[config.mk]
export PLATFORM = ihp-sg13g2
export DESIGN_NAME = xform_streamer
export DESIGN_NICKNAME = d
export VERILOG_FILES = /design/src/rtl/xform_streamer_pkg.sv /design/src/rtl/xform_lat_pipe.sv /design/src/rtl/xform_streamer.sv
export SDC_FILE = /design/constraint.sdc
export NUM_CORES = 1
export LEC_CHECK = 0
export BUFFER_PORTS_ARGS = -buffer_cell sg13g2_buf_2
export CORE_UTILIZATION = 45
export CTS_CLUSTER_DIAMETER = 30
export CTS_CLUSTER_SIZE = 4
export DETAILED_ROUTE_END_ITERATION = 8
export PLACE_DENSITY = 0.66
export SYNTH_ARGS = -nofsm -noshare
export SYNTH_HDL_FRONTEND = slang
export SYNTH_HIERARCHICAL = 1
export SYNTH_SLANG_ARGS = --single-unit
[constraint.sdc]
create_clock -name clk -period 3.68 [get_ports clk]
set_input_delay 0.368 -clock clk [delete_from_list [all_inputs] [get_ports clk]]
set_output_delay 0.368 -clock clk [all_outputs]
set_load 0.05 [all_outputs]
[src/rtl/xform_streamer_pkg.sv]
// Shared encodings and default widths for the xform_streamer descriptor walker.
package xform_streamer_pkg;

    localparam int unsigned DEF_ADDR_W = 10;
    localparam int unsigned DEF_LEN_W  = 10;
    localparam int unsigned DEF_CHAR_W = 8;

    typedef enum logic [2:0] {
        ST_IDLE  = 3'd0,
        ST_ISSUE = 3'd1,
        ST_WAIT  = 3'd2,
        ST_HOLD  = 3'd3,
        ST_FIN   = 3'd4
    } state_t;

    typedef enum logic [1:0] {
        MODE_FWD  = 2'd0,
        MODE_REV  = 2'd1,
        MODE_LOOP = 2'd2,
        MODE_RSVD = 2'd3
    } mode_t;

endpackage

[src/rtl/xform_lat_pipe.sv]
// Valid shift register matching the memory read latency; its output marks the capture cycle.
module xform_lat_pipe #(
    parameter int unsigned LAT = 1
) (
    input  logic clk,
    input  logic rst,
    input  logic flush,
    input  logic in_valid,
    output logic out_valid
);

    logic [LAT-1:0] sr;

    always_ff @(posedge clk) begin
        if (rst || flush) begin
            sr <= '0;
        end else begin
            sr[0] <= in_valid;
            for (int unsigned i = 1; i < LAT; i++) begin
                sr[i] <= sr[i-1];
            end
        end
    end

    assign out_valid = sr[LAT-1];

endmodule

[src/rtl/xform_streamer.sv]
// Walks a memory descriptor forward, reverse or looping, streaming {lhs,rhs} character pairs.
module xform_streamer
    import xform_streamer_pkg::*;
#(
    parameter int unsigned ADDR_W  = DEF_ADDR_W,
    parameter int unsigned LEN_W   = DEF_LEN_W,
    parameter int unsigned CHAR_W  = DEF_CHAR_W,
    parameter int unsigned MEM_LAT = 1
) (
    input  logic                    clk,
    input  logic                    rst,
    input  logic                    start,
    input  logic                    abort,
    input  logic [1:0]              mode,
    input  logic [LEN_W+ADDR_W-1:0] desc,
    output logic                    mem_en,
    output logic [ADDR_W-1:0]       mem_addr,
    input  logic [2*CHAR_W-1:0]     mem_dout,
    output logic                    out_valid,
    input  logic                    out_ready,
    output logic [CHAR_W-1:0]       out_lhs,
    output logic [CHAR_W-1:0]       out_rhs,
    output logic                    out_last,
    output logic                    busy,
    output logic                    done,
    output logic [LEN_W-1:0]        remaining,
    output logic [2:0]              state
);

    state_t             st, st_nxt;
    mode_t              mode_q;
    logic [ADDR_W-1:0]  addr, start_q;
    logic [LEN_W-1:0]   rem, len_q;
    logic [LEN_W-1:0]   d_len;
    logic [ADDR_W-1:0]  d_addr;
    logic               cap_v, accept, last_acc, loop_wrap, aborting;

    assign d_len  = desc[LEN_W+ADDR_W-1:ADDR_W];
    assign d_addr = desc[ADDR_W-1:0];

    assign aborting  = abort && (st != ST_IDLE);
    assign accept    = (st == ST_HOLD) && out_ready && !abort;
    assign last_acc  = accept && (rem == LEN_W'(1));
    assign loop_wrap = last_acc && (mode_q == MODE_LOOP);

    xform_lat_pipe #(
        .LAT(MEM_LAT)
    ) u_lat_pipe (
        .clk      (clk),
        .rst      (rst),
        .flush    (abort),
        .in_valid (mem_en),
        .out_valid(cap_v)
    );

    always_ff @(posedge clk) begin
        if (rst) st <= ST_IDLE;
        else     st <= st_nxt;
    end

    always_comb begin
        st_nxt = st;
        case (st)
            ST_IDLE:  if (start) st_nxt = (d_len == '0) ? ST_FIN : ST_ISSUE;
            ST_ISSUE: st_nxt = ST_WAIT;
            ST_WAIT:  if (cap_v) st_nxt = ST_HOLD;
            ST_HOLD: begin
                if (accept) begin
                    if (last_acc && !loop_wrap) st_nxt = ST_FIN;
                    else                        st_nxt = ST_ISSUE;
                end
            end
            ST_FIN:   st_nxt = ST_IDLE;
            default:  st_nxt = ST_IDLE;
        endcase
        if (aborting) st_nxt = ST_IDLE;
    end

    always_ff @(posedge clk) begin
        if (rst) begin
            mode_q  <= MODE_FWD;
            addr    <= '1;
            start_q <= '0;
            rem     <= '0;
            len_q   <= '0;
            out_lhs <= '0;
            out_rhs <= '0;
            done    <= 1'b0;
        end else begin
            done <= ((st == ST_FIN) && !abort) || loop_wrap;
            if (aborting) begin
                rem <= '0;
            end else if ((st == ST_IDLE) && start) begin
                len_q   <= d_len;
                start_q <= d_addr;
                rem     <= d_len;
                case (mode)
                    2'd1: begin
                        mode_q <= MODE_REV;
                        addr   <= d_addr + ADDR_W'(d_len) - ADDR_W'(1);
                    end
                    2'd2: begin
                        mode_q <= MODE_LOOP;
                        addr   <= d_addr;
                    end
                    default: begin
                        mode_q <= MODE_FWD;
                        addr   <= d_addr;
                    end
                endcase
            end else if ((st == ST_WAIT) && cap_v) begin
                out_lhs <= mem_dout[2*CHAR_W-1:CHAR_W];
                out_rhs <= mem_dout[CHAR_W-1:0];
            end else if (accept) begin
                if (loop_wrap) begin
                    rem  <= len_q;
                    addr <= start_q;
                end else begin
                    rem  <= rem - LEN_W'(1);
                    addr <= (mode_q == MODE_REV) ? addr - ADDR_W'(1) : addr + ADDR_W'(1);
                end
            end
        end
    end

    assign mem_en    = (st == ST_ISSUE);
    assign mem_addr  = addr;
    assign out_valid = (st == ST_HOLD);
    assign out_last  = (st == ST_HOLD) && (rem == LEN_W'(1));
    assign busy      = (st != ST_IDLE);
    assign remaining = rem;
    assign state     = st;

endmodule

Yosys cells after proc, flatten, opt, wreduce, memory -nomap -nowiden
Index checks and enable logic that the tools add are counted.
Cells by class
  $add $sub $neg: 5
  equal/unequal tests: 13
  multiplexer cells: 17
  bitwise logic cells: 2
  reductions and logical operators: 24
Operators with widths (number)
  $mux W10: 10
  $sub A10 B1 Y10 const B: 3
  $mux W3: 5
  $pmux W3 S4: 1
  $add A10 B1 Y10 const B: 1
  $add A10 B10 Y10: 1
  $eq A10 B1 Y1 const B: 1
  $logic_and A1 B1 Y1: 10
  $logic_not A10 Y1: 1
  $reduce_and A3 Y1: 3
  $eq A3 B2 Y1 const B: 2
  $eq A2 B1 Y1 const B: 2
  $eq A2 B2 Y1 const B: 2
  $ne A2 B1 Y1 const B: 2
  $ne A2 B2 Y1 const B: 2
  $pmux W2 S2: 1
  $reduce_and A2 Y1: 2
  $eq A3 B1 Y1 const B: 1
  $eq A3 B3 Y1 const B: 1
  $logic_not A3 Y1: 1
  $reduce_bool A3 Y1: 1
  $logic_not A1 Y1: 2
  $logic_or A1 B1 Y1: 2
  $not A1 Y1: 2
  2 further kinds: 2
Storage, ports and cells
  register bits: 63
  input port bits: 43
  output and inout bits: 44
  word-level logic and storage cells: 71

Longest topological paths before layout
  depth after elaboration: 10
  depth in mapped cells: 11
  depth with buffers taken out: 8

Modules after synthesis
The synthesis kept the hierarchy.
By module, submodules not included
  xform_streamer: instances 1, cells each 603, area an instance 8110.1 um2, seq. area each 3037.3 um2
  xform_lat_pipe: instances 1, cells each 4, area an instance 79.8 um2, seq. area each 49.0 um2

Worst setup path after synthesis
OpenSTA, ideal clock, no wires.
  path type: input port to flip-flop
  from: in desc[0]
  to: reg addr[6] (netlist: mem_addr[6])
  setup time: 138 ps
  data arrival time: 1545 ps
  data required time: 3542 ps
  slack: 1997 ps
  stages on the path: 10
  path buffers: 2
  path through: buf_8 -> or2_1 -> buf_2 -> nand4_1 -> and3_1 -> a221oi_1 -> a21oi_2 -> and3_1 -> or3_1 -> a221oi_1
On the way
  longest elaborated chain between the ends: 4
RTL lines
  start: declaration: line xform_streamer.sv:15  | input logic [LEN_W+ADDR_W-1:0] desc,
  $add A10 B10 Y10: line xform_streamer.sv:100  | addr <= d_addr + ADDR_W'(d_len) - ADDR_W'(1);
  $sub A10 B1 Y10: line xform_streamer.sv:100
  $mux W10: line xform_streamer.sv:97  | case (mode)
  $mux W10: line xform_streamer.sv:93  | end else if ((st == ST_IDLE) && start) begin
  end signal: assignment: line xform_streamer.sv:100
  end signal: assignment: line xform_streamer.sv:104  | addr <= d_addr;
  end signal: assignment: line xform_streamer.sv:108  | addr <= d_addr;
  end: declaration: line xform_streamer.sv:32  | logic [ADDR_W-1:0] addr, start_q;
Every way passes these cells.
A chain may end at the register's enable or synchronous reset.

Worst setup path after layout
  from: reg rem[5] (netlist: remaining[5])
  to: reg rem[7] (netlist: remaining[7])
On the way
  longest elaborated chain between the ends: 7
  elaborated cells between the ends (all ways): 8
  those cells by class: 1 x add/sub; 1 x eq/ne; 4 x mux; 2 x reduce/logical
RTL lines
  start: declaration: line xform_streamer.sv:33  | logic [LEN_W-1:0] rem, len_q;
  start signal: assignment: line xform_streamer.sv:96  | rem <= d_len;
  start signal: assignment: line xform_streamer.sv:116  | rem <= len_q;
  start signal: assignment: line xform_streamer.sv:119  | rem <= rem - LEN_W'(1);
  parallel branches: the longest is 3 deep, another holds $sub A10 B1 Y10
  $mux W10 (*): line xform_streamer.sv:115  | if (loop_wrap) begin
  $mux W10 (*): line xform_streamer.sv:114  | end else if (accept) begin
  $mux W10 (*): line xform_streamer.sv:111  | end else if ((st == ST_WAIT) && cap_v) begin
  $mux W10 (*): line xform_streamer.sv:93
Every way passes the cells marked *. The select of a mux whose other input is x is not followed.

==> results.ini <==
[status]
outcome=complete, but fails checks
violations=max-fanout violations

[power]
combPwrFrac_pct=17.9
power.leakage_nw=543.4
p_sw_share_pct=23.35
internal_power_mw=1.414
power_frac_seq_pct=53.7
power_frac_clock_pct=28.4
p_switching_mw=0.4309
vdd_drop_max_mv=5.022
p_per_area_mw_per_mm2=192.2

[logic_synthesis]
syn_inst=607
netlist_area_mm2=0.008190
synthTopCellsByCount=nand2_1, a21oi_1, dfrbpq_1
yosysWarnings=4
synth_flop_cell=dfrbpq_1
yosys.area.top_type=dfrbpq_1
ys_types=37
syn_area_per_cell_um2=13.49
synth_top_cell_area_share_pct=37.68
ys_ff_latch=63
ys_seq_area_share_pct=37.68
yosysMostFrequentCell=nand2_1
synth_area_leaders=dfrbpq_1, nand2_1, a21oi_1, o21ai_1, buf_1

[global_route]
grt_pass1_wl_mm=28.27
antenna_found_initial=0
first_global_vias=4612
grt_usage_pct=8.476
use_metal3_pct=14.48
top_usage_layer=Metal2
overflow=0
grt_max_degree=17
globalRoutemetal2Util_pct=19.95
metal4_usage_pct=0

[layout]
area_growth_pct=17.24
drive_above_1_share_pct=14.70
n_antenna_cell=0
nFillCells=1080
multi_input_area_mm2=0.004433
fin_nets=806
ff_latch_area_mm2=0.003086

[clocking]
postCtsSetupBuffers=0
cts_tree=done
clock_latency_ns=0.33
cts.sinks=63
cts_hold_repair.buffers=0
cts_resized=0
htreeDepth=4
cts_root_buf=buf_4
cts_buffers=17
clk_pin_slew_ns=0.03
cts_buffer_depth=2

[timing]
skew_ns=0.008876
final-hold-violation-count=0
rsz0062_at_grt=no
tightest_slew_ns=0.5124
finalCritPeriodShare_pct=59.70
relSlewSlack_pct=79.56
slew_violations=0
fanout_violations=1
fin_crit_ns=2.197
hold-worst-slack_ns=0.2067
timing.setup.tns_ns=0
setup_viol_count_final=0
fmax_mhz=455.2

[setup_path]
critPathLaunchType=register
crit_type=reg -> reg
end_kind=register
crit_fanout=8
crit_required_ns=3.88
cp.arrival_ns=2.40

[run]
cap_violations=0

[worst_hold_path]
worstHoldPathType=in -> reg

[detailed_routing]
drc=0
final_antenna_net_count=0
wl_mm=18.07
drtPass1Iterations=4
detail_route.iter0.violations=239
vias_per_cell=5.908
vias=4502
routedWlPerCell_um=23.72

[floorplan]
rows=35
die_height_um=169.9
core-area_mm2=0.01778
nWellTaps=0
ioPinCount=87
start_util_pct=46.06
die_width_um=169.9
dieArea_mm2=0.02887

[place]
dp_hpwl_mm=14.60
io_buffers=86
gp_congestion=0.5159

## state kept, by name, indices dropped and copies added (netlist names)
name / flops
len_q: 10
mem_addr: 10
done: 1
u_lat_pipe/out_valid: 1
start_q: 10
out_rhs: 8
out_lhs: 8
state: 3
mode_q: 2
remaining: 10
## power by group through the flow
stage               combinational [mW]  clock (mW)  sequential [mW]
CTS                              0.328       0.537            0.990
global route                     0.366       0.560            0.994
detailed placement               0.327           0            0.999
global placement                 0.322           0            0.998
finish                           0.331       0.524            0.990
floorplan                        0.211           0             1.03
## metal layers
metal	wire length [um]	vias to the layer above
Metal5	15	-
Metal4	728	2
Metal3	8454	108
Metal2	8876	2011
Metal1	-	2381
## final timing paths
check | start | end | slack [ns] | cells past startpoint
worst max-delay path | remaining[5] | remaining[7] | 1.48 | 7
worst min-delay path | mem_dout[3] | out_rhs[3] | 0.21 | 3
worst max register to register | remaining[5] | remaining[7] | 1.48 | 7
worst min register to register | out_rhs[1] | out_rhs[1] | 0.29 | 2
## layout by cell type, fill, tap and decap left out, drive strengths merged, types with 2 or more instances in the layout
cell    count
and3        4
nand3b      9
or2         7
nand3      15
a21oi      67
nor3       26
nor2b      11
nand2     116
xnor2      14
a221oi     14
tiehi      63
nor4       11
xor2        3
inv        23
a22oi       7
a21o       15
mux2        6
and4        5
o21ai      52
nand4      17
dfrbpq     63
nand2b     13
nor2       32
and2       18
or3         2
buf       148
## logic make-up after synthesis
group                     after synthesis  share of synthesized area (%)
other                                   2                         0.1772
AOI/OAI and AO/OA                     155                          19.05
xor gates and xnor gates               17                          3.013
muxes                                   6                          1.351
DFF                                    63                          37.68
and+or+nand+nor                       287                          30.71
buffers and inverters                  77                          8.020
## stage by stage
stage / cells / util [%] / total power, mW / cell area (um^2) / setup WS, ns
floorplan: 668 / - / 1.238 / 8633 / 1.997
CTS: 762 / 54.00 / 1.856 / 9602 / 1.514
global placement: 744 / 51.77 / 1.320 / 9204 / 1.535
detailed placement: 744 / 51.77 / 1.326 / 9204 / 1.540
finish: 762 / 54.00 / 1.845 / 9602 / 1.483
global route: 762 / 54.00 / 1.921 / 9602 / 1.264
## worst max-delay path: stages (launching register included)
cell and delay, ns:
dfrbpq_1 0.21, nor4_1 0.37, nand4_1 0.37, nor3_1 0.50, buf_1 0.30, a21o_1 0.17, a221oi_1 0.08, nor2_1 0.08
## cell type report
cell class | instances | share of cell area, %
tie cells | 63 | 4.762
clock inverters | 1 | 0.05669
flip-flops and latches | 63 | 32.14
inverters | 22 | 1.266
clock buffers | 17 | 4.082
repair buffers | 131 | 11.53
multi-input cells | 465 | 46.16
(Power assumes the default switching activity.)
